This run uses the ASAP7 PDK with modified .lib files. The gates' delay, capacitance and power values were changed, so the results differ from those of the original ASAP7. The other PDK files (.lef, .gds, wire RC) are unchanged.

## src/rtl/seg_pkg.sv

```systemverilog
// Shared widths, converter state encoding, segment constants and the digit-to-segment table
// for the 7-segment display slice.
package seg_pkg;

  localparam int unsigned BIN_W = 8;
  localparam int unsigned BCD_W = 12;
  localparam int unsigned SEG_W = 7;
  localparam int unsigned AN_W  = 4;

  localparam logic [1:0] ST_IDLE    = 2'b00;
  localparam logic [1:0] ST_CONVERT = 2'b01;
  localparam logic [1:0] ST_COMMIT  = 2'b10;

  localparam logic [SEG_W-1:0] SEG_BLANK = 7'h7F;
  localparam logic [SEG_W-1:0] SEG_MINUS = 7'h3F;

  // Snapshot of what the display currently shows
  typedef struct packed {
    logic             neg;
    logic [BCD_W-1:0] bcd;
  } disp_t;

  // Active-low {g,f,e,d,c,b,a}; anything outside 0-9 shows blank
  function automatic logic [SEG_W-1:0] seg_digit(input logic [3:0] d);
    logic [SEG_W-1:0] s;
    case (d)
      4'd0:    s = 7'h40;
      4'd1:    s = 7'h79;
      4'd2:    s = 7'h24;
      4'd3:    s = 7'h30;
      4'd4:    s = 7'h19;
      4'd5:    s = 7'h12;
      4'd6:    s = 7'h02;
      4'd7:    s = 7'h78;
      4'd8:    s = 7'h00;
      4'd9:    s = 7'h10;
      default: s = SEG_BLANK;
    endcase
    return s;
  endfunction

endpackage

```

## src/rtl/seven_seg_display_if.sv

```systemverilog
// Bundle between the CPU output port side (master) and the display driver (slave).
interface seven_seg_display_if;
  import seg_pkg::*;

  logic [BIN_W-1:0] value;
  logic             signed_mode;
  logic [SEG_W-1:0] seg_n;
  logic             dp_n;
  logic [AN_W-1:0]  an_n;
  logic             busy;
  logic [BCD_W-1:0] bcd_out;
  logic             neg_out;

  modport master (
    output value, signed_mode,
    input  seg_n, dp_n, an_n, busy, bcd_out, neg_out
  );

  modport slave (
    input  value, signed_mode,
    output seg_n, dp_n, an_n, busy, bcd_out, neg_out
  );

endinterface

```

## src/rtl/bin_to_bcd_seq.sv

```systemverilog
// Sequential double-dabble: one add-3/shift step per clock, 8 steps, then a one-cycle commit
// state during which done is high.
module bin_to_bcd_seq
  import seg_pkg::*;
(
  input  logic             clk,
  input  logic             reset,
  input  logic             start,
  input  logic [BIN_W-1:0] bin,
  output logic             busy,
  output logic             done,
  output logic [BCD_W-1:0] bcd
);

  localparam int unsigned CNT_W = $clog2(BIN_W);
  localparam int unsigned CAT_W = BCD_W + BIN_W;

  logic [1:0]       state, state_nxt;
  logic [BIN_W-1:0] shift, shift_nxt;
  logic [BCD_W-1:0] acc, acc_nxt, adj;
  logic [CNT_W-1:0] cnt, cnt_nxt;
  logic [CAT_W-1:0] cat;
  logic             busy_nxt, done_nxt;

  always_ff @(posedge clk) begin
    if (!reset) begin
      state <= ST_IDLE;
      shift <= '0;
      acc   <= '0;
      cnt   <= '0;
      busy  <= 1'b0;
      done  <= 1'b0;
    end else begin
      state <= state_nxt;
      shift <= shift_nxt;
      acc   <= acc_nxt;
      cnt   <= cnt_nxt;
      busy  <= busy_nxt;
      done  <= done_nxt;
    end
  end

  always_comb begin
    state_nxt = state;
    shift_nxt = shift;
    acc_nxt   = acc;
    cnt_nxt   = cnt;
    adj       = acc;
    // Add 3 to every nibble >= 5 before the shift so it carries correctly into the next decade
    for (int i = 0; i < int'(BCD_W / 4); i++) begin
      if (acc[4*i +: 4] >= 4'd5) adj[4*i +: 4] = acc[4*i +: 4] + 4'd3;
    end
    cat = {adj, shift} << 1;

    case (state)
      ST_IDLE: begin
        if (start) begin
          state_nxt = ST_CONVERT;
          shift_nxt = bin;
          acc_nxt   = '0;
          cnt_nxt   = '0;
        end
      end
      ST_CONVERT: begin
        acc_nxt   = cat[CAT_W-1:BIN_W];
        shift_nxt = cat[BIN_W-1:0];
        cnt_nxt   = cnt + 1'b1;
        if (cnt == CNT_W'(BIN_W - 1)) state_nxt = ST_COMMIT;
      end
      ST_COMMIT: state_nxt = ST_IDLE;
      default:   state_nxt = ST_IDLE;
    endcase

    busy_nxt = (state_nxt != ST_IDLE);
    done_nxt = (state_nxt == ST_COMMIT);
  end

  assign bcd = acc;

endmodule

```

## src/rtl/seven_seg_display.sv

```systemverilog
// Converts the CPU output port to signed/unsigned decimal and time-multiplexes it onto a
// 4-digit common-anode display with optional leading-zero blanking.
module seven_seg_display
  import seg_pkg::*;
#(
  parameter int unsigned CLK_DIV       = 50000,
  parameter bit          BLANK_LEADING = 1'b1
) (
  input logic               clk,
  input logic               reset,
  seven_seg_display_if.slave bus
);

  localparam int unsigned PRE_W = $clog2(CLK_DIV);

  logic [BIN_W:0]    pair, cap;
  logic              neg_c, cap_neg, start_c;
  logic [BIN_W-1:0]  mag_c;
  logic              conv_busy, conv_done;
  logic [BCD_W-1:0]  conv_bcd;
  disp_t             shown;
  logic              shown_valid;
  logic [PRE_W-1:0]  presc;
  logic [1:0]        idx;
  logic [AN_W-1:0]   an;
  logic [SEG_W-1:0]  seg_c;
  logic [3:0]        hun, ten, one;

  assign pair    = {bus.signed_mode, bus.value};
  assign neg_c   = bus.signed_mode & bus.value[BIN_W-1];
  assign mag_c   = neg_c ? BIN_W'(~bus.value + 1'b1) : bus.value;
  // Only restart when idle, so a changed input is picked up once the current result commits
  assign start_c = !conv_busy && (!shown_valid || (pair != cap));

  bin_to_bcd_seq u_conv (
    .clk   (clk),
    .reset (reset),
    .start (start_c),
    .bin   (mag_c),
    .busy  (conv_busy),
    .done  (conv_done),
    .bcd   (conv_bcd)
  );

  always_ff @(posedge clk) begin
    if (!reset) begin
      cap         <= '0;
      cap_neg     <= 1'b0;
      shown       <= '0;
      shown_valid <= 1'b0;
    end else begin
      if (start_c) begin
        cap     <= pair;
        cap_neg <= neg_c;
      end
      if (conv_done) begin
        shown.bcd   <= conv_bcd;
        shown.neg   <= cap_neg;
        shown_valid <= 1'b1;
      end
    end
  end

  // Digit scan, free-running and independent of the converter
  always_ff @(posedge clk) begin
    if (!reset) begin
      presc <= '0;
      idx   <= 2'd0;
      an    <= 4'b1110;
    end else if (presc == PRE_W'(CLK_DIV - 1)) begin
      presc <= '0;
      idx   <= idx + 2'd1;
      an    <= {an[AN_W-2:0], an[AN_W-1]};
    end else begin
      presc <= presc + 1'b1;
    end
  end

  assign hun = shown.bcd[11:8];
  assign ten = shown.bcd[7:4];
  assign one = shown.bcd[3:0];

  always_comb begin
    seg_c = SEG_BLANK;
    if (shown_valid) begin
      case (idx)
        2'd0: seg_c = seg_digit(one);
        2'd1: seg_c = (BLANK_LEADING && hun == 4'd0 && ten == 4'd0) ? SEG_BLANK : seg_digit(ten);
        2'd2: seg_c = (BLANK_LEADING && hun == 4'd0) ? SEG_BLANK : seg_digit(hun);
        default: seg_c = shown.neg ? SEG_MINUS : SEG_BLANK;
      endcase
    end
  end

  assign bus.seg_n   = seg_c;
  assign bus.dp_n    = 1'b1;
  assign bus.an_n    = an;
  assign bus.busy    = conv_busy;
  assign bus.bcd_out = shown.bcd;
  assign bus.neg_out = shown.neg;

endmodule

```

## src/flat_wrapper.sv

```systemverilog
// flat-port wrapper written by rule: the top's interface ports become plain ports
module seven_seg_display_flat import seg_pkg::*;
#(
  parameter int unsigned CLK_DIV       = 50000,
  parameter bit          BLANK_LEADING = 1'b1
)
  (clk, reset, bus_value, bus_signed_mode, bus_seg_n, bus_dp_n, bus_an_n, bus_busy, bus_bcd_out, bus_neg_out);
  seven_seg_display_if bus_i ();
  input logic clk;
  input logic reset;
  input wire logic [$bits(bus_i.value)-1:0] bus_value;
  input wire logic [$bits(bus_i.signed_mode)-1:0] bus_signed_mode;
  output wire logic [$bits(bus_i.seg_n)-1:0] bus_seg_n;
  output wire logic [$bits(bus_i.dp_n)-1:0] bus_dp_n;
  output wire logic [$bits(bus_i.an_n)-1:0] bus_an_n;
  output wire logic [$bits(bus_i.busy)-1:0] bus_busy;
  output wire logic [$bits(bus_i.bcd_out)-1:0] bus_bcd_out;
  output wire logic [$bits(bus_i.neg_out)-1:0] bus_neg_out;
  assign bus_i.value = bus_value;
  assign bus_i.signed_mode = bus_signed_mode;
  assign bus_seg_n = bus_i.seg_n;
  assign bus_dp_n = bus_i.dp_n;
  assign bus_an_n = bus_i.an_n;
  assign bus_busy = bus_i.busy;
  assign bus_bcd_out = bus_i.bcd_out;
  assign bus_neg_out = bus_i.neg_out;
  seven_seg_display #(.CLK_DIV(CLK_DIV), .BLANK_LEADING(BLANK_LEADING)) u_core (.clk(clk), .reset(reset), .bus(bus_i));
endmodule
```

## config.mk

```make
export PLATFORM = asap7
export DESIGN_NAME = seven_seg_display_flat
export DESIGN_NICKNAME = d
export VERILOG_FILES = /design/src/rtl/seg_pkg.sv /design/src/rtl/seven_seg_display_if.sv /design/src/rtl/bin_to_bcd_seq.sv /design/src/rtl/seven_seg_display.sv /design/src/flat_wrapper.sv
export SDC_FILE = /design/constraint.sdc
export NUM_CORES = 1
export LEC_CHECK = 0
export BC_NLDM_LIB_FILES = /design/modified/asap7sc7p5t_AO_RVT_FF_nldm_211120.lib /design/modified/asap7sc7p5t_INVBUF_RVT_FF_nldm_220122.lib /design/modified/asap7sc7p5t_OA_RVT_FF_nldm_211120.lib /design/modified/asap7sc7p5t_SIMPLE_RVT_FF_nldm_211120.lib /design/modified/asap7sc7p5t_SEQ_RVT_FF_nldm_220123.lib
export BUFFER_PORTS_ARGS = -buffer_cell BUFx4_ASAP7_75t_R
export CELL_PAD_IN_SITES_DETAIL_PLACEMENT = 2
export CELL_PAD_IN_SITES_GLOBAL_PLACEMENT = 2
export CORE_MARGIN = 1
export CORE_UTILIZATION = 36
export CORNER = BC
export CTS_CLUSTER_DIAMETER = 25
export CTS_CLUSTER_SIZE = 28
export DETAILED_ROUTE_END_ITERATION = 12
export GPL_TIMING_DRIVEN = 0
export HOLD_SLACK_MARGIN = 3.0
export PLACE_DENSITY = 0.85
export SLEW_MARGIN = 20
export SYNTH_ARGS = -nofsm -noshare
export SYNTH_HDL_FRONTEND = slang
export SYNTH_SLANG_ARGS = --single-unit
```

## constraint.sdc

```tcl
# times in ps, capacitances in fF
create_clock -name clk -period 160 [get_ports clk]
set_input_delay 8 -clock clk [delete_from_list [all_inputs] [get_ports clk]]
set_output_delay 8 -clock clk [all_outputs]
set_load 1 [all_outputs]
```

## asap7_excerpts/config.mk

```make
# From asap7/config.mk (excerpt)
# The design's config.mk overrides what is set with ?=.
export DONT_USE_CELLS          = *x1p*_ASAP7* *xp*_ASAP7*
export DONT_USE_CELLS          += SDF* ICG*
export IO_PLACER_H             ?= M4
export IO_PLACER_V             ?= M5
export PLACE_DENSITY ?= 0.60
export MIN_ROUTING_LAYER       ?= M2
export MIN_CLK_ROUTING_LAYER   ?= M4
export MAX_ROUTING_LAYER       ?= M7
```

## asap7_excerpts/tech.lef

```lef
# From asap7/lef/asap7_tech_1x_201209.lef (excerpt)
LAYER M1
  TYPE ROUTING ;
  DIRECTION VERTICAL ;
  PITCH 0.036 ;
  WIDTH 0.018 ;
END M1
LAYER M2
  TYPE ROUTING ;
  DIRECTION HORIZONTAL ;
  WIDTH 0.018 ;
  PITCH 0.045 0.036 ;
END M2
LAYER M3
  TYPE ROUTING ;
  DIRECTION VERTICAL ;
  PITCH 0.036 ;
  WIDTH 0.018 ;
END M3
LAYER M4
  TYPE ROUTING ;
  DIRECTION HORIZONTAL ;
  PITCH 0.048 ;
  WIDTH 0.024 ;
END M4
LAYER M5
  TYPE ROUTING ;
  DIRECTION VERTICAL ;
  PITCH 0.048 ;
  WIDTH 0.024 ;
END M5
LAYER M6
  TYPE ROUTING ;
  DIRECTION HORIZONTAL ;
  PITCH 0.064 ;
  WIDTH 0.032 ;
END M6
LAYER M7
  TYPE ROUTING ;
  DIRECTION VERTICAL ;
  PITCH 0.064 ;
  WIDTH 0.032 ;
  TYPE ROUTING ;
  DIRECTION VERTICAL ;
END M7
# From asap7/lef/asap7sc7p5t_28_R_1x_220121a.lef (excerpt)
SITE asap7sc7p5t
  CLASS CORE ;
  SIZE 0.054 BY 0.270 ;
END asap7sc7p5t
```

## asap7_excerpts/setRC.tcl

```tcl
# From asap7/setRC.tcl (excerpt)
# kohm/um and fF/um, for estimates until the routed wires are extracted.
set_layer_rc -layer M2 -resistance 4.62311E-02 -capacitance 1.84542E-01
set_layer_rc -layer M3 -resistance 3.63251E-02 -capacitance 1.53955E-01
set_layer_rc -layer M4 -resistance 2.03083E-02 -capacitance 1.89434E-01
set_layer_rc -layer M5 -resistance 1.93005E-02 -capacitance 1.71593E-01
set_layer_rc -layer M6 -resistance 1.18619E-02 -capacitance 1.76146E-01
set_layer_rc -layer M7 -resistance 1.25311E-02 -capacitance 1.47030E-01
set_wire_rc -signal -resistance 3.23151E-02 -capacitance 1.73323E-01
set_wire_rc -clock -resistance 5.13971E-02 -capacitance 1.44549E-01
```

## asap7_excerpts/modified/cells.lib

```liberty
/* modified .lib: these are not the original PDK's values */
/* An excerpt, not the whole library; the values are the modified ones that the flow read. It holds,
   for a selection of cell families, the type with the most instances after synthesis of run 1. Some
   cells of the worst setup path after layout of run 1 are included. Some of that path's arcs have
   their delay table, with only the index points near the path's slews and loads. Further tables are
   examples, with their first few index points only. All files have the units and conditions of the
   first. Everything else is left out. */
/* /design/modified/asap7sc7p5t_AO_RVT_FF_nldm_211120.lib (modified) */
library (asap7sc7p5t_AO_RVT_FF_nldm_211120) {
  delay_model : table_lookup;
  capacitive_load_unit (1,ff);
  leakage_power_unit : "1pW";
  time_unit : "1ps";
  voltage_unit : "1V";
  nom_voltage : 0.77;
  lu_table_template (delay_template_7x7_x1) {
    variable_1 : input_net_transition;
    variable_2 : total_output_net_capacitance;
  }
  power_lut_template (power_template_7x7_x1) {
    variable_1 : input_transition_time;
    variable_2 : total_output_net_capacitance;
  }
  cell (AO21x1_ASAP7_75t_R) {
    area : 0.08748;
    leakage_power () {
      value : 152.548;
    }
    pin (Y) {
      direction : output;
      function : "(A1 * A2) + (B)";
      internal_power () {
        related_pin : "B";
        when : "(!A1 * !A2)";
        rise_power (power_template_7x7_x1) {
          index_1 ("5, 10, 20");
          index_2 ("0.72, 1.44, 2.88");
          values ( \
            "0.20802, 0.217806, 0.226293", \
            "0.198032, 0.206085, 0.214869", \
            "0.192184, 0.199483, 0.20876" \
          );
        }
      }
    }
    pin (A1) {
      direction : input;
      capacitance : 0.508407;
    }
    pin (A2) {
      direction : input;
      capacitance : 0.520022;
    }
    pin (B) {
      direction : input;
      capacitance : 0.52026;
    }
  }
  cell (AOI21x1_ASAP7_75t_R) {
    area : 0.11664;
    pin (Y) {
      direction : output;
      function : "(!A1 * !B) + (!A2 * !B)";
      timing () {
        related_pin : "A1";
        timing_sense : negative_unate;
        timing_type : combinational;
        cell_rise (delay_template_7x7_x1) {
          index_1 ("10, 20, 40");
          index_2 ("0.36, 0.72");
          values ( \
            "7.32285, 8.54394", \
            "8.68639, 10.0924", \
            "10.6969, 12.4482" \
          );
        }
      }
    }
    pin (A1) {
      direction : input;
      capacitance : 1.01663;
    }
    pin (A2) {
      direction : input;
      capacitance : 0.893611;
    }
    pin (B) {
      direction : input;
      capacitance : 1.01813;
    }
  }
}
/* /design/modified/asap7sc7p5t_INVBUF_RVT_FF_nldm_220122.lib (modified) */
library (asap7sc7p5t_INVBUF_RVT_FF_nldm_211120) {
  lu_table_template (delay_template_7x7_x1) {
    variable_1 : input_net_transition;
    variable_2 : total_output_net_capacitance;
  }
  cell (BUFx2_ASAP7_75t_R) {
    area : 0.0729;
    leakage_power () {
      value : 153.952;
    }
    pin (Y) {
      direction : output;
      function : "A";
    }
    pin (A) {
      direction : input;
      capacitance : 0.513567;
    }
  }
  cell (BUFx4f_ASAP7_75t_R) {
    area : 0.11664;
    pin (Y) {
      direction : output;
      function : "A";
      timing () {
        related_pin : "A";
        timing_sense : positive_unate;
        timing_type : combinational;
        cell_rise (delay_template_7x7_x1) {
          index_1 ("5, 10");
          index_2 ("2.88, 5.76, 11.52");
          values ( \
            "10.3677, 12.3273, 15.7582", \
            "11.6557, 13.5836, 17.0398" \
          );
        }
      }
    }
    pin (A) {
      direction : input;
      capacitance : 0.970055;
    }
  }
  cell (INVx1_ASAP7_75t_R) {
    area : 0.04374;
    leakage_power () {
      value : 61.6446;
    }
    pin (Y) {
      direction : output;
      function : "!A";
      timing () {
        related_pin : "A";
        timing_sense : negative_unate;
        timing_type : combinational;
        cell_fall (delay_template_7x7_x1) {
          index_1 ("10, 20");
          index_2 ("0.72, 1.44");
          values ( \
            "3.42805, 4.60329", \
            "4.31601, 5.89292" \
          );
        }
      }
    }
    pin (A) {
      direction : input;
      capacitance : 0.724739;
    }
  }
}
/* /design/modified/asap7sc7p5t_OA_RVT_FF_nldm_211120.lib (modified) */
library (asap7sc7p5t_OA_RVT_FF_nldm_211120) {
  lu_table_template (delay_template_7x7_x1) {
    variable_1 : input_net_transition;
    variable_2 : total_output_net_capacitance;
  }
  cell (OA21x2_ASAP7_75t_R) {
    area : 0.10206;
    leakage_power () {
      value : 168.118;
    }
    pin (Y) {
      direction : output;
      function : "(A1 * B) + (A2 * B)";
      timing () {
        related_pin : "A1";
        timing_sense : positive_unate;
        timing_type : combinational;
        cell_rise (delay_template_7x7_x1) {
          index_1 ("5, 10, 20");
          index_2 ("1.44, 2.88, 5.76");
          values ( \
            "12.4663, 14.4833, 17.9383", \
            "13.6311, 15.6486, 19.1009", \
            "15.8645, 17.8612, 21.3065" \
          );
        }
      }
    }
    pin (A1) {
      direction : input;
      capacitance : 0.513236;
    }
    pin (A2) {
      direction : input;
      capacitance : 0.538247;
    }
    pin (B) {
      direction : input;
      capacitance : 0.528146;
    }
  }
}
/* /design/modified/asap7sc7p5t_SIMPLE_RVT_FF_nldm_211120.lib (modified) */
library (asap7sc7p5t_SIMPLE_RVT_FF_nldm_250407) {
  lu_table_template (delay_template_7x7) {
    variable_1 : input_net_transition;
    variable_2 : total_output_net_capacitance;
  }
  power_lut_template (power_template_7x7) {
    variable_1 : input_transition_time;
    variable_2 : total_output_net_capacitance;
  }
  cell (AND3x1_ASAP7_75t_R) {
    area : 0.08748;
    cell_leakage_power : 130.254;
    leakage_power () {
      value : 130.254;
    }
    pin (Y) {
      direction : output;
      function : "(A * B * C)";
    }
    pin (A) {
      direction : input;
      capacitance : 0.614123;
    }
    pin (B) {
      direction : input;
      capacitance : 0.5757;
    }
    pin (C) {
      direction : input;
      capacitance : 0.606692;
    }
  }
  cell (AND4x1_ASAP7_75t_R) {
    area : 0.10206;
    pin (Y) {
      direction : output;
      function : "(A * B * C * D)";
      timing () {
        related_pin : "B";
        timing_sense : positive_unate;
        timing_type : combinational;
        cell_rise (delay_template_7x7) {
          index_1 ("5, 10, 20");
          index_2 ("1.44, 2.88");
          values ( \
            "13.7047, 16.5572", \
            "14.2391, 17.0899", \
            "15.3969, 18.248" \
          );
        }
      }
    }
    pin (A) {
      direction : input;
      capacitance : 0.618135;
    }
    pin (B) {
      direction : input;
      capacitance : 0.577027;
    }
    pin (C) {
      direction : input;
      capacitance : 0.575384;
    }
    pin (D) {
      direction : input;
      capacitance : 0.592253;
    }
  }
  cell (NAND2x1_ASAP7_75t_R) {
    area : 0.08748;
    cell_leakage_power : 83.246;
    leakage_power () {
      value : 83.246;
    }
    pin (Y) {
      direction : output;
      function : "(!A) + (!B)";
      timing () {
        related_pin : "A";
        timing_sense : negative_unate;
        timing_type : combinational;
        cell_rise (delay_template_7x7) {
          index_1 ("5, 10, 20");
          index_2 ("0.72, 1.44, 2.88");
          values ( \
            "6.04885, 7.61062, 10.6465", \
            "7.3273, 8.8984, 11.9549", \
            "9.58955, 11.4589, 14.6359" \
          );
        }
      }
      internal_power () {
        related_pin : "B";
        rise_power (power_template_7x7) {
          index_1 ("5, 10, 20");
          index_2 ("0.72, 1.44, 2.88");
          values ( \
            "0.391078, 0.427575, 0.460968", \
            "0.356686, 0.388351, 0.425181", \
            "0.344528, 0.363471, 0.388884" \
          );
        }
      }
    }
    pin (A) {
      direction : input;
      capacitance : 0.895553;
    }
    pin (B) {
      direction : input;
      capacitance : 0.896856;
    }
  }
  cell (NOR2x1_ASAP7_75t_R) {
    area : 0.08748;
    cell_leakage_power : 93.5807;
    leakage_power () {
      value : 93.5807;
    }
    pin (Y) {
      direction : output;
      function : "(!A * !B)";
      timing () {
        related_pin : "A";
        timing_sense : negative_unate;
        timing_type : combinational;
        cell_rise (delay_template_7x7) {
          index_1 ("5, 10");
          index_2 ("0.72, 1.44, 2.88");
          values ( \
            "5.76612, 7.3715, 10.5114", \
            "6.80184, 8.45846, 11.6141" \
          );
        }
      }
    }
    pin (A) {
      direction : input;
      capacitance : 0.849763;
    }
    pin (B) {
      direction : input;
      capacitance : 0.861268;
    }
  }
  cell (OR3x1_ASAP7_75t_R) {
    area : 0.08748;
    cell_leakage_power : 147.07;
    leakage_power () {
      value : 147.07;
    }
    pin (Y) {
      direction : output;
      function : "(A) + (B) + (C)";
      timing () {
        related_pin : "C";
        timing_sense : positive_unate;
        timing_type : combinational;
        cell_rise (delay_template_7x7) {
          index_1 ("10, 20");
          index_2 ("0.72, 1.44");
          values ( \
            "8.19146, 9.58234", \
            "9.72794, 11.1384" \
          );
        }
      }
    }
    pin (A) {
      direction : input;
      capacitance : 0.588326;
    }
    pin (B) {
      direction : input;
      capacitance : 0.551868;
    }
    pin (C) {
      direction : input;
      capacitance : 0.581641;
    }
  }
  cell (TIEHIx1_ASAP7_75t_R) {
    area : 0.04374;
    cell_leakage_power : 1.30592;
    leakage_power () {
      value : 1.30592;
    }
    pin (H) {
      direction : output;
      function : "1";
    }
  }
  cell (XNOR2x2_ASAP7_75t_R) {
    area : 0.16038;
    cell_leakage_power : 226.917;
    leakage_power () {
      value : 226.917;
    }
    pin (Y) {
      direction : output;
      function : "(A * B) + (!A * !B)";
      timing () {
        related_pin : "A";
        timing_sense : non_unate;
        timing_type : combinational;
        cell_rise (delay_template_7x7) {
          index_1 ("5, 10, 20");
          index_2 ("1.44, 2.88, 5.76");
          values ( \
            "15.1368, 16.792, 19.7637", \
            "15.9802, 17.6394, 20.608", \
            "17.4564, 19.1134, 22.0898" \
          );
        }
      }
    }
    pin (A) {
      direction : input;
      capacitance : 0.963194;
    }
    pin (B) {
      direction : input;
      capacitance : 0.902763;
    }
  }
}
/* /design/modified/asap7sc7p5t_SEQ_RVT_FF_nldm_220123.lib (modified) */
library (asap7sc7p5t_SEQ_RVT_FF_nldm_220123) {
  lu_table_template (delay_template_7x7) {
    variable_1 : input_net_transition;
    variable_2 : total_output_net_capacitance;
  }
  power_lut_template (passive_power_template_7x1) {
    variable_1 : input_transition_time;
  }
  cell (DFFHQNx1_ASAP7_75t_R) {
    area : 0.2916;
    leakage_power () {
      value : 162.754;
    }
    pin (QN) {
      direction : output;
      function : "IQN";
      timing () {
        related_pin : "CLK";
        timing_sense : non_unate;
        timing_type : rising_edge;
        cell_rise (delay_template_7x7) {
          index_1 ("5, 10, 20");
          index_2 ("0.72, 1.44, 2.88, 5.76");
          values ( \
            "22.2782, 24.4769, 28.0717, 34.0887", \
            "23.3163, 25.4887, 29.0877, 35.1181", \
            "25.0085, 27.2085, 30.8027, 36.8206" \
          );
        }
      }
    }
    pin (CLK) {
      direction : input;
      capacitance : 0.407168;
      internal_power () {
        when : "(!D * !QN)";
        fall_power (passive_power_template_7x1) {
          index_1 ("5, 10");
          values ( \
            "0.656944, 0.651641" \
          );
        }
      }
    }
    pin (D) {
      direction : input;
      capacitance : 0.484653;
    }
    ff (IQN,IQNN) {
      clocked_on : "CLK";
      next_state : "!D";
    }
  }
}
```

The following results are with the modified .lib, not the original.
The excerpt's cells in the synthesized netlist of run 1
- cells by type (cell ; count ; area of all instances (um^2)):
    DFFHQNx1 ; 93 ; 27.119
    INVx1 ; 56 ; 2.449
    NAND2x1 ; 54 ; 4.724
    BUFx2 ; 50 ; 3.645
    AO21x1 ; 45 ; 3.937
    OA21x2 ; 29 ; 2.960
    AND3x1 ; 29 ; 2.537
    AOI21x1 ; 27 ; 3.149
    OR3x1 ; 27 ; 2.362
    XNOR2x2 ; 12 ; 1.925
    NOR2x1 ; 12 ; 1.050
    AND4x1 ; 3 ; 0.306
    TIEHIx1 ; 1 ; 0.044
    other types (23) ; 150 ; 17.540
    all cells ; 588 ; 73.746

Cell delays on the worst setup path of the routed design of run 1
Loads are pin plus wire capacitance. Wire resistance can move a delay away from a plain table lookup.
- kind: reg2out
- launch clock arrival: 39.8 ps
- arcs (cell ; pins ; transitions ; wire delay to the input (ps) ; input slew (ps) ; load capacitance (fF) ; cell delay (ps)):
    DFFHQNx1 ; CLK -> QN ; rise -> rise ; 0.0 ; 16.0 ; 1.57 ; 26.8
    AND4x1 ; B -> Y ; rise -> rise ; 0.1 ; 12.0 ; 2.26 ; 15.9
    INVx1 ; A -> Y ; rise -> fall ; 0.5 ; 11.9 ; 1.24 ; 4.5
    OR5x2 ; B -> Y ; fall -> fall ; 0.1 ; 5.4 ; 8.10 ; 31.0
    AOI21x1 ; A1 -> Y ; fall -> rise ; 1.4 ; 22.9 ; 0.68 ; 10.2
    OR3x1 ; C -> Y ; rise -> rise ; 0.0 ; 13.3 ; 1.10 ; 9.4
    BUFx4f ; A -> Y ; rise -> rise ; 0.1 ; 6.1 ; 1.14 ; 9.5
- data arrival time: 149.5 ps
- data required time: 152.0 ps
- path slack: 2.5 ps

The following results are with the modified .lib, not the original.
==> results of run 1 <==
-- cell usage in the layout, fill, tap and decap left out, types with 9 or more instances in the layout --
master,instances
INVx1_ASAP7_75t_R,55
XNOR2x2_ASAP7_75t_R,12
OA211x2_ASAP7_75t_R,28
BUFx2_ASAP7_75t_R,53
BUFx3_ASAP7_75t_R,25
BUFx4_ASAP7_75t_R,36
NOR2x1_ASAP7_75t_R,12
AOI21x1_ASAP7_75t_R,27
OR2x2_ASAP7_75t_R,20
OR3x1_ASAP7_75t_R,27
OA21x2_ASAP7_75t_R,29
OR4x1_ASAP7_75t_R,9
NAND2x1_ASAP7_75t_R,53
AND3x1_ASAP7_75t_R,29
XOR2x2_ASAP7_75t_R,9
DFFHQNx1_ASAP7_75t_R,90
AND2x2_ASAP7_75t_R,28
AO21x1_ASAP7_75t_R,44
-- logic make-up (layout without fill, tap and decap cells) --
group	Yosys count	count (layout)	synth area share (%)
AOI/OAI and AO/OA	161	161	24.5
xor gates and xnor gates	22	22	4.80
buffers and inverters	115	187	9.57
and+or+nand+nor	196	196	24.3
DFF	93	93	36.8
other	1	1	0.0593
-- power by group through the flow --
stage               clock network, W  logic [W]  registers [W]
finish                      0.000769   0.000240       0.000831
floorplan                          0   0.000187       0.000854
global route                0.000802   0.000250       0.000831
detailed placement                 0   0.000222       0.000858
global placement                   0   0.000219       0.000857
CTS                         0.000775   0.000229       0.000830
-- worst max-delay path: cells and delay by family, from the launching register on --
family / cells / cell delay (ps)
simple gates: 3 / 56
compound gates: 1 / 10
buf+inv: 2 / 14
flops: 1 / 27
-- worst max path at each step --
stage / cells after the start / to / startpoint
after detailed placement: 8 / u_core.u_conv.shift[5] / u_core.cap[2]
after CTS: 6 / bus_seg_n[0] / u_core.bus.bcd_out[9]
after global placement: 8 / u_core.u_conv.shift[5] / u_core.cap[2]
after floorplan: 8 / u_core.u_conv.shift[5] / u_core.cap[2]
final: 6 / bus_seg_n[5] / u_core.bus.bcd_out[11]
after global routing: 6 / bus_seg_n[6] / u_core.bus.bcd_out[11]
-- Yosys cell counts, types with 2 or more instances --
master and count:
NAND3x1_ASAP7_75t_R 5, XNOR2x2_ASAP7_75t_R 12, OA21x2_ASAP7_75t_R 29, OAI21x1_ASAP7_75t_R 8
INVx1_ASAP7_75t_R 56, AOI21x1_ASAP7_75t_R 27, OR4x1_ASAP7_75t_R 9, NAND2x1_ASAP7_75t_R 54
OR5x1_ASAP7_75t_R 6, NOR2x1_ASAP7_75t_R 12, BUFx3_ASAP7_75t_R 6, BUFx2_ASAP7_75t_R 50
AO211x2_ASAP7_75t_R 3, OR3x1_ASAP7_75t_R 27, AO221x1_ASAP7_75t_R 2, OA211x2_ASAP7_75t_R 28
AO21x1_ASAP7_75t_R 45, AND4x1_ASAP7_75t_R 3, AO32x1_ASAP7_75t_R 5, AND3x1_ASAP7_75t_R 29
AND5x1_ASAP7_75t_R 3, AOI22x1_ASAP7_75t_R 4, DFFHQNx1_ASAP7_75t_R 93, BUFx6f_ASAP7_75t_R 3
OR2x2_ASAP7_75t_R 20, XOR2x2_ASAP7_75t_R 9, AND2x2_ASAP7_75t_R 28, OA22x2_ASAP7_75t_R 4
-- layer usage --
metal / vias to the layer above / global-route usage (%) / part of all wire, %
M1: 2117 / - / -
M2: 2832 / 16.6 / 41
M3: 130 / 17.7 / 53
M4: 26 / 1.87 / 4.0
M5: 0 / 1.65 / 1.6
M6: 0 / 0 / 0
M7: - / 0 / 0
-- timing repair --
action	CTS	global route
hold buffers	5	1
gates resized for setup	6	14
hold endpoints to repair	5	1
pin swaps	6	21
setup buffers	12	7
setup endpoints to repair	21	21
-- per-stage QoR --
| step | hold slack, ps | util (%) | area, um^2 | TNS [ps] | total power, W |
|---|---|---|---|---|---|
| floorplan | 27.5 | - | 73.7 | 0 | 0.00104 |
| global placement | 28.8 | 40.1 | 80.2 | -27.5 | 0.00108 |
| detailed placement | 29.5 | 40.1 | 80.2 | -52.4 | 0.00108 |
| CTS | 3.21 | 42.1 | 84.2 | -0.293 | 0.00183 |
| global route | 7.07 | 42.4 | 84.9 | -27.4 | 0.00188 |
| finish | 9.50 | 42.4 | 84.9 | 0 | 0.00184 |
-- area by class of cell --
type                       count  area [um^2]
sequential                    93         27.2
clock inverter                 3        0.219
buffer                        57         4.52
tie                            1       0.0437
fill                        1225          115
inverter                      56         2.46
multi-input combinational    379         39.6
timing repair buffer          58         5.58
clock buffer                  13         2.30
tap                          104         3.03
==> metrics.log, run 1 <==
INFO  metric final-max-slew-violation-count = 0
INFO  metric crit-reg2reg-capture = u_core.u_conv.bcd[11]
INFO  metric fin_worst_skew = between 2 and 3 ps
INFO  metric die_width = between 15 and 20 um
INFO  metric hold-path-cell-count = 3
INFO  metric min_period_over_period = between 90% and 100%
INFO  metric floorplan.initialDensity = a little under two fifths
INFO  metric synth.ff_latch_count = 93
INFO  metric power.share.clock = a little over two fifths
INFO  metric final_wirelength = around 1700 um
INFO  metric global_route.usage.total = 7.88%
INFO  metric floorplan.die.height = between 15 and 20 um
INFO  metric static-leakage-power = around 94 nW
INFO  metric endpoint_kind = output pin
INFO  metric top_level_ports = 37
INFO  metric mappedNetlistArea = around 74 um^2
INFO  metric fmax = around 6400 MHz
INFO  metric worst_ep_required = about 150 ps
INFO  metric layout_cell_share_with_drive_strength_beyond_1 = between 40% and 50%
INFO  metric maximum_clock_path_buffer_count = 2
INFO  metric detailedPlacementHpwl = roughly 1200 um
INFO  metric crit_path_max_incr_delay = slightly above 30 ps
INFO  metric gp_congestion = around 0.56
INFO  metric io_buffer_count = 34
INFO  metric shortest_period_the_worst_path_allows = 157 ps
INFO  metric htree_levels = 3
INFO  metric placement_rows = 52
INFO  metric detailroute.via_count = between 5000 and 6000
INFO  metric netlist_instances = a little under 600
INFO  metric power_per_cell_area = about 22000 mW/mm^2
INFO  metric dp.cells = a little over 700
INFO  metric netSwitchingFraction = 21.1%
INFO  metric synth.yosys.warnings = 1
INFO  metric floorplan.core_area = between 200 and 250 um^2
INFO  metric route.detailed.vias_per_inst = ~6.7
INFO  metric cts.sinks = between 90 and 100
INFO  metric ant_nets = 0
INFO  metric min_to = u_core.bus.bcd_out[4]
INFO  metric cts_buffers = 9
INFO  metric grt_setup_unrepaired = yes
INFO  metric grt_pass1_wl = between 2000 and 3000 um
INFO  metric route.m4.wl = approximately 67 um
INFO  metric report.final.hold_viol_count = 0
INFO  metric first_global_vias = roughly 5400
INFO  metric netSwitchingPower = 0.000387 W
INFO  metric final.setup.worst_slack = 2.54 ps
INFO  metric vdd_ir_drop_max = between 8 and 9 mV
INFO  metric critical_path_peak_fanout = 7
INFO  metric detailroute.wirelength.m3 = roughly 900 um
INFO  metric drtPass1Iterations = 3
INFO  metric dp_worst_setup_slack = -7.98 ps
INFO  metric r2r_setup_slack = approximately 2.7 ps
INFO  metric ctsRootBufferMaster = BUFx4_ASAP7_75t_R
INFO  metric postSynth.asyncResetShare = 0%
INFO  metric signal_arrival_time_at_the_worst_endpoint = between 100 and 150 ps
INFO  metric globalRouteOverflowTotal = 0
INFO  metric run_status = completed
INFO  metric hold_start = reset
INFO  metric share_comb_of_total_power = 13.1%
INFO  metric reg2reg_from = u_core.cap[0]
INFO  metric path_class_of_the_lowest_slack_min_delay_path = in -> reg
INFO  metric post_detailed_route_drc_marker_count = 0
INFO  metric timing_worst_setup_path_type = reg -> out
INFO  metric clk-insertion-delay-late = just under 40 ps
INFO  metric final-instance-count-excl-fill = between 700 and 800
INFO  metric cts_tree = built
INFO  metric reg2regPathDepth = 8
INFO  metric fp.dieArea = between 200 and 300 um^2
INFO  metric critical_path.startpoint_type = flop
INFO  metric synthDistinctLibCells = 36
INFO  metric post_layout_nets = roughly 670
INFO  metric clkTransAtPathRegs = 16 ps
INFO  metric cell_types_with_the_largest_area_share_after_synthesis = DFFHQNx1_ASAP7_75t_R, NAND2x1_ASAP7_75t_R, AO21x1_ASAP7_75t_R, BUFx2_ASAP7_75t_R, OA211x2_ASAP7_75t_R
INFO  metric yosys.area.top_type = DFFHQNx1_ASAP7_75t_R
INFO  metric seq_power_share = 45.1%
INFO  metric avg_wl_per_cell = between 2 and 2.5 um
INFO  metric syn_nets = ~600
INFO  metric worst_path_max_delay_cell = OR5x2_ASAP7_75t_R
INFO  metric yosys.area.top_type_share = between 30% and 40%
INFO  metric area.growth.synth_to_final = 15.2%
INFO  metric syn_avg_cell_area = between 0.1 and 0.15 um^2
INFO  metric wl_m2 = just under 700 um
INFO  metric first_iter_violations = 87
INFO  metric setup_violations = 0
INFO  metric p_int = around 0.0015 W
INFO  metric insertedDiodeCount = 0
INFO  metric cp_cell_sequence = AND4x1 > INVx1 > OR5x2 > AOI21x1 > OR3x1 > BUFx4f
INFO  metric max-slew-margin-rel = ~90%
INFO  metric synth.yosys.seq_area_share = 36.8%
INFO  metric drv_cap = 0
INFO  metric tightestPinTransition = 35.7 ps
INFO  metric grt_max_degree = 17
INFO  metric synth_top_flop_cell = DFFHQNx1_ASAP7_75t_R
Power figures use the tool's default switching activity.
==> inputs of run 2 (changes only) <==
- SETUP_SLACK_MARGIN: not set -> 15.0
The following results are with the modified .lib, not the original.
==> metrics.log, run 2 (synthesized netlist as in run 1, its figures left out) <==
INFO  metric tightestPinTransition = 35.8 ps
INFO  metric avg_wl_per_cell = between 2 and 2.5 um
INFO  metric io_buffer_count = 34
INFO  metric grt_setup_unrepaired = yes
INFO  metric placement_rows = 52
INFO  metric floorplan.die.height = between 15 and 20 um
INFO  metric ant_nets = 0
INFO  metric setup_violations = 2
INFO  metric grt_max_degree = 17
INFO  metric insertedDiodeCount = 0
INFO  metric floorplan.core_area = approximately 200 um^2
INFO  metric grt_pass1_wl = roughly 2600 um
INFO  metric static-leakage-power = slightly above 100 nW
INFO  metric most-common-layout-cells = DFFHQNx1_ASAP7_75t_R, INVx1_ASAP7_75t_R, NAND2x1_ASAP7_75t_R
INFO  metric cts_tree = built
INFO  metric gp_congestion = 0.557
INFO  metric first_iter_violations = roughly 110
INFO  metric route.detailed.vias_per_inst = around 6.8
INFO  metric ctsRootBufferMaster = BUFx4_ASAP7_75t_R
INFO  metric drv_cap = 0
INFO  metric final_wirelength = about 1700 um
INFO  metric dp.cells = 726
INFO  metric total_power = 0.00177 W
INFO  metric run_status = finished with violations
INFO  metric fmax = a little over 6000 MHz
INFO  metric report.final.hold_viol_count = 0
INFO  metric violated_checks = setup timing
INFO  metric route.m4.wl = ~75 um
INFO  metric drtPass1Iterations = 4
INFO  metric htree_levels = 3
INFO  metric area.growth.synth_to_final = 19.3%
INFO  metric vdd_ir_drop_max = 5.21 mV
INFO  metric first_global_vias = roughly 5300
INFO  metric floorplan.initialDensity = between 30% and 40%
INFO  metric wl_m2 = between 600 and 700 um
INFO  metric clkTransAtPathRegs = around 16 ps
INFO  metric final-max-slew-violation-count = 0
INFO  metric final-instance-count-excl-fill = between 700 and 800
INFO  metric critical_path_peak_fanout = 6
INFO  metric global_route.usage.total = between 7 and 8%
INFO  metric globalRouteOverflowTotal = 0
INFO  metric max-slew-margin-rel = about nine tenths
INFO  metric detailed_place.area = between 80 and 90 um^2
INFO  metric top_level_ports = 37
INFO  metric cts_buffers = 9
INFO  metric power_per_cell_area = between 20000 and 25000 mW/mm^2
INFO  metric dp_worst_setup_slack = -7.47 ps
INFO  metric seq_power_share = between 40% and 50%
INFO  metric die_width = approximately 16 um
INFO  metric netSwitchingPower = roughly 0.00040 W
INFO  metric endpoint_kind = flop
INFO  metric crit-reg2reg-capture = u_core.u_conv.bcd[9]
INFO  metric reg2reg_from = u_core.cap[0]
INFO  metric final_core_util = between 40% and 50%
INFO  metric worst_ep_required = ~190 ps
INFO  metric critical_path.startpoint_type = flop
INFO  metric maximum_clock_path_buffer_count = 2
INFO  metric fin_area = approximately 88 um^2
INFO  metric hold-path-cell-count = 3
INFO  metric share_comb_of_total_power = around 15%
INFO  metric final.setup.worst_slack = -0.687 ps
INFO  metric detailedPlacementHpwl = approximately 1200 um
INFO  metric layout_cell_share_with_drive_strength_beyond_1 = a little over two fifths
INFO  metric min_to = u_core.bus.bcd_out[4]
INFO  metric post_detailed_route_drc_marker_count = 0
INFO  metric p_int = between 0.001 and 0.0015 W
INFO  metric post_layout_nets = around 680
INFO  metric cts.sinks = 93
INFO  metric path_class_of_the_lowest_slack_min_delay_path = in -> reg
INFO  metric fin_worst_skew = 3.38 ps
INFO  metric shortest_period_the_worst_path_allows = around 160 ps
INFO  metric reg2regPathDepth = 9
INFO  metric signal_arrival_time_at_the_worst_endpoint = between 150 and 200 ps
INFO  metric detailroute.via_count = 5285
INFO  metric min_period_over_period = 100%
INFO  metric fp.dieArea = between 200 and 300 um^2
INFO  metric hold_start = reset
INFO  metric timing_worst_setup_path_type = reg -> reg
INFO  metric detailroute.wirelength.m3 = 945 um
INFO  metric most_common_cell_after_layout_fill_and_taps_aside = DFFHQNx1_ASAP7_75t_R
INFO  metric netSwitchingFraction = 22.5%
INFO  metric power.share.clock = a little under two fifths
INFO  metric r2r_setup_slack = -0.7 ps
INFO  metric clk-insertion-delay-late = 40 ps
-- run 2: cell count changes in the layout (fill, tap and decap cells not counted), moves of 2 or more --
cell	previous run	this run
BUFx3_ASAP7_75t_R	25	42
BUFx2_ASAP7_75t_R	53	40
BUFx6f_ASAP7_75t_R	3	15
AND5x1_ASAP7_75t_R	3	0
AND5x2_ASAP7_75t_R	0	3
INVx3_ASAP7_75t_R	0	2
-- run 2: worst max-delay path, stage by stage (launching register included) --
cell	delay, ps
DFFHQNx2_ASAP7_75t_R	32
BUFx3_ASAP7_75t_R	12
NOR2x1_ASAP7_75t_R	6
OR4x1_ASAP7_75t_R	18
OR5x1_ASAP7_75t_R	23
BUFx6f_ASAP7_75t_R	13
BUFx6f_ASAP7_75t_R	11
BUFx6f_ASAP7_75t_R	11
AO21x1_ASAP7_75t_R	17
AOI21x1_ASAP7_75t_R	8
-- run 2: power by group through the flow --
stage	Sequential, W	Combinational (W)	Clock, W
2_1_floorplan	0.000854	0.000188	0
5_1_grt	0.000831	0.000276	0.000708
3_3_place_gp	0.000857	0.000220	0
3_5_place_dp	0.000858	0.000223	0
6_report	0.000830	0.000268	0.000675
4_1_cts	0.000830	0.000249	0.000682
-- run 2: stage by stage --
step,TNS [ps],hold WS [ps]
floorplan,0,27.5
global placement,-8.23,28.8
detailed placement,-12.1,29.5
CTS,0,6.99
global route,-35.2,6.61
finish,-0.700,9.37
-- run 2: timing repair --
action                                  4_1_cts  5_1_grt
endpoints found under the hold margin         6        0
cloned                                        1        1
hold buffers                                  6        0
pin swaps                                    32       18
endpoints found under the setup margin       43       39
setup buffers                                21       11
resized for setup                            39       17
-- run 2: layer usage --
layer | share of wire [%] | track usage, % | vias up
M1 | - | - | 2153
M2 | 40 | 16.8 | 2942
M3 | 54 | 17.2 | 164
M4 | 4.3 | 1.59 | 26
M5 | 1.9 | 2.06 | 0
M6 | 0 | 0 | 0
M7 | 0 | 0 | -
-- run 2: layout make-up --
type	instances	area (um^2)
tap	104	3.03
fill	1241	112
tie	1	0.0437
timing repair buffer	74	7.48
inverter	56	2.48
buffer	59	5.29
sequential	93	27.2
multi-input combinational	379	40.3
clock inverter	4	0.306
clock buffer	12	1.87
-- run 2: worst max path at each step --
stage                                 startpoint                endpoint
after floorplan                    u_core.cap[2]  u_core.u_conv.shift[5]
after global placement              bus_value[2]  u_core.u_conv.shift[5]
after detailed placement            bus_value[2]  u_core.u_conv.shift[5]
after CTS                 u_core.bus.bcd_out[10]            bus_seg_n[2]
after global routing      u_core.bus.bcd_out[10]            bus_seg_n[2]
final                              u_core.cap[0]    u_core.u_conv.bcd[9]
==> inputs of run 3 (changes only) <==
- PLACE_DENSITY: 0.85 -> 0.86
- SYNTH_HIERARCHICAL: not set -> 1
- SYNTH_MINIMUM_KEEP_SIZE: not set -> 0
The following results are with the modified .lib, not the original.
==> metrics.log, run 3 <==
INFO  metric reg2regPathDepth = 11
INFO  metric synthDistinctLibCells = 34
INFO  metric synth.ff_latch_count = between 90 and 100
INFO  metric static-leakage-power = between 100 and 150 nW
INFO  metric cts_buffers = 9
INFO  metric avg_wl_per_cell = ~2.2 um
INFO  metric cts.sinks = between 90 and 100
INFO  metric layout_cell_share_with_drive_strength_beyond_1 = 43.9%
INFO  metric critical_path_peak_fanout = 7
INFO  metric timing_worst_setup_path_type = reg -> reg
INFO  metric min_period_over_period = 106%
INFO  metric fin_worst_skew = about 3.6 ps
INFO  metric floorplan.die.height = 15.9 um
INFO  metric area.growth.synth_to_final = 23.3%
INFO  metric yosys.area.top_type = DFFHQNx1_ASAP7_75t_R
INFO  metric worst_path_max_delay_cell = DFFHQNx1_ASAP7_75t_R
INFO  metric detailroute.via_count = 5053
INFO  metric post_layout_nets = between 600 and 700
INFO  metric insertedDiodeCount = 0
INFO  metric clkTransAtPathRegs = between 15 and 20 ps
INFO  metric syn_avg_cell_area = approximately 0.13 um^2
INFO  metric setup_violations = 14
INFO  metric tightestPinTransition = around 36 ps
INFO  metric die_width = 15.9 um
INFO  metric maximum_clock_path_buffer_count = 2
INFO  metric syn_nets = roughly 570
INFO  metric power_per_cell_area = between 20000 and 25000 mW/mm^2
INFO  metric top_level_ports = 37
INFO  metric signal_arrival_time_at_the_worst_endpoint = about 210 ps
INFO  metric crit_path_max_incr_delay = ~26 ps
INFO  metric grt_max_degree = 17
INFO  metric most_common_cell_after_layout_fill_and_taps_aside = DFFHQNx1_ASAP7_75t_R
INFO  metric final.setup.worst_slack = -9.19 ps
INFO  metric r2r_setup_slack = -9 ps
INFO  metric first_iter_violations = between 100 and 150
INFO  metric vdd_ir_drop_max = ~7 mV
INFO  metric gp_congestion = between 0.5 and 0.6
INFO  metric grt_setup_unrepaired = yes
INFO  metric globalRouteOverflowTotal = 0
INFO  metric mappedNetlistArea = between 60 and 70 um^2
INFO  metric report.final.hold_viol_count = 0
INFO  metric min_to = u_core/u_conv/shift[0]
INFO  metric floorplan.initialDensity = 36.6%
INFO  metric timing.critical_path.max_delay_family = compound AO/OA/AOI/OAI gates
INFO  metric synth.yosys.seq_area_share = 38.8%
INFO  metric reg2reg_from = u_core/shown_valid
INFO  metric critical_path.startpoint_type = flop
INFO  metric cp_cell_sequence = BUFx6f > AOI21x1 > OA211x2 > AND4x1 > BUFx6f > NOR2x2 > OAI21x1 > BUFx3 > NAND2x1 > OA211x2 > BUFx3
INFO  metric final_wirelength = 1650 um
INFO  metric detailedPlacementHpwl = 1060 um
INFO  metric yosysMostFrequentCell = DFFHQNx1_ASAP7_75t_R
INFO  metric ctsRootBufferMaster = BUFx4_ASAP7_75t_R
INFO  metric hold-path-cell-count = 4
INFO  metric ant_nets = 0
INFO  metric most-common-layout-cells = DFFHQNx1_ASAP7_75t_R, INVx1_ASAP7_75t_R, BUFx3_ASAP7_75t_R
INFO  metric crit-reg2reg-capture = u_core/u_conv/shift[7]
INFO  metric cts_tree = built
INFO  metric dp_worst_setup_slack = -26.2 ps
INFO  metric max-slew-margin-rel = roughly nine tenths
INFO  metric htree_levels = 3
INFO  metric endpoint_kind = flop
INFO  metric violated_checks = setup timing
INFO  metric synth_top_cells_by_count = DFFHQNx1_ASAP7_75t_R, INVx1_ASAP7_75t_R, AO21x1_ASAP7_75t_R
INFO  metric yosys.area.top_type_share = 38.8%
INFO  metric fmax = between 5000 and 6000 MHz
INFO  metric hold_start = bus_value[0]
INFO  metric final-max-slew-violation-count = 0
INFO  metric count_of_buffer_and_inverter_cells_on_the_critical_path = 4
INFO  metric drv_cap = 0
INFO  metric path_class_of_the_lowest_slack_min_delay_path = in -> reg
INFO  metric timing.hold.ws = just under 7 ps
INFO  metric netlist_instances = approximately 560
INFO  metric synth_top_flop_cell = DFFHQNx1_ASAP7_75t_R
INFO  metric worst_ep_required = 196 ps
INFO  metric global_route.usage.total = just over 8%
INFO  metric fp.dieArea = ~250 um^2
INFO  metric first_global_vias = just over 5000
INFO  metric io_buffer_count = 33
INFO  metric placement_rows = 51
INFO  metric floorplan.core_area = approximately 190 um^2
INFO  metric route.detailed.vias_per_inst = 6.63
INFO  metric clk-insertion-delay-late = 41 ps
INFO  metric post_detailed_route_drc_marker_count = 0
INFO  metric grt_pass1_wl = between 2000 and 3000 um
INFO  metric drtPass1Iterations = 3
INFO  metric run_status = finished with violations
INFO  metric synth.yosys.warnings = 34
INFO  metric shortest_period_the_worst_path_allows = 169 ps
INFO  metric cell_types_with_the_largest_area_share_after_synthesis = DFFHQNx1_ASAP7_75t_R, AO21x1_ASAP7_75t_R, OA21x2_ASAP7_75t_R, INVx1_ASAP7_75t_R, NAND2x1_ASAP7_75t_R
INFO  metric postSynth.asyncResetShare = 0%
[run 3: cell count changes after synthesis, moves of 6 or more]
cell | previous run | this run
XNOR2x2_ASAP7_75t_R | 12 | 2
OAI21x1_ASAP7_75t_R | 8 | 18
BUFx2_ASAP7_75t_R | 50 | 31
BUFx6f_ASAP7_75t_R | 3 | 9
AO32x1_ASAP7_75t_R | 5 | 13
INVx1_ASAP7_75t_R | 56 | 69
OA211x2_ASAP7_75t_R | 28 | 21
AOI21x1_ASAP7_75t_R | 27 | 9
XOR2x2_ASAP7_75t_R | 9 | 17
NOR2x1_ASAP7_75t_R | 12 | 19
OR2x2_ASAP7_75t_R | 20 | 12
AND4x1_ASAP7_75t_R | 3 | 9
NAND2x1_ASAP7_75t_R | 54 | 33
[run 3: final cells by class]
cell class / count / area, um^2
Tap cell: 102 / 2.97
Clock inverter: 3 / 0.262
Timing Repair Buffer: 89 / 9.26
Buffer: 52 / 5.80
Multi-Input combinational cell: 339 / 35.5
Inverter: 70 / 3.15
Tie cell: 1 / 0.0437
Fill cell: 1153 / 105
Clock buffer: 13 / 2.04
Sequential cell: 93 / 27.1
[run 3: cells by family after synthesis]
group | synth area share (%)
DFF | 38.8
and+or+nand+nor | 21.9
other | 0.0626
AOI/OAI and AO/OA | 23.1
buffers and inverters | 11.6
xor gates and xnor gates | 4.61
[run 3: worst max path at each step]
stage	from	to	slack, ps	depth (start not counted)
2_1_floorplan	u_core/shown_valid	u_core/u_conv/bcd[8]	-8	10
3_3_place_gp	u_core/shown_valid	u_core/u_conv/bcd[8]	-25	10
3_5_place_dp	u_core/shown_valid	u_core/u_conv/bcd[8]	-26	10
4_1_cts	u_core/shown_valid	u_core/u_conv/shift[2]	-8	11
5_1_grt	u_core/shown_valid	u_core/u_conv/shift[7]	-14	11
6_report	u_core/shown_valid	u_core/u_conv/shift[7]	-9	11
[run 3: stage by stage]
step | util (%) | instance area (um^2) | cells | total power [W] | TNS (ps)
after floorplan | - | 70.8 | 555 | 0.00100 | -48.2
after global placement | 40.4 | 77.1 | 690 | 0.00103 | -367
after detailed placement | 40.4 | 77.1 | 690 | 0.00103 | -396
after CTS | 44.3 | 84.6 | 747 | 0.00173 | -60.0
after global routing | 45.1 | 86.2 | 762 | 0.00177 | -158
final | 45.1 | 86.2 | 762 | 0.00174 | -70.7
[run 3: routing by layer]
| metal | vias up | track usage, % | wire length, um |
|---|---|---|---|
| M5 | 0 | 1.46 | 24 |
| M6 | 0 | 0 | 0 |
| M3 | 163 | 18.0 | 888 |
| M7 | - | 0 | 0 |
| M2 | 2810 | 17.4 | 663 |
| M1 | 2052 | - | - |
| M4 | 28 | 1.99 | 77 |
[run 3: repair_timing]
| action | CTS | global route |
|---|---|---|
| hold endpoints to repair | 4 | 0 |
| endpoints found under the setup margin | 56 | 59 |
| resized for setup | 35 | 7 |
| hold buffers | 4 | 0 |
| setup buffers | 35 | 15 |
| pin swaps | 44 | 29 |
| cloned | 2 | 0 |
[run 3: report_power, final]
group          leakage (nW)  internal [W]  switching [W]
Clock                  3.55      0.000431       0.000286
Combinational          87.1      0.000126      0.0000715
Sequential             16.2      0.000809      0.0000148
Total                   107       0.00137       0.000372
[run 3: worst reg2reg max path, stage by stage (launching register included)]
cell and delay (ps):
DFFHQNx1_ASAP7_75t_R 26, BUFx6f_ASAP7_75t_R 11, AOI21x1_ASAP7_75t_R 9, OA211x2_ASAP7_75t_R 16, AND4x1_ASAP7_75t_R 15, BUFx6f_ASAP7_75t_R 11
NOR2x2_ASAP7_75t_R 9, OAI21x1_ASAP7_75t_R 20, BUFx3_ASAP7_75t_R 16, NAND2x1_ASAP7_75t_R 4, OA211x2_ASAP7_75t_R 19, BUFx3_ASAP7_75t_R 10
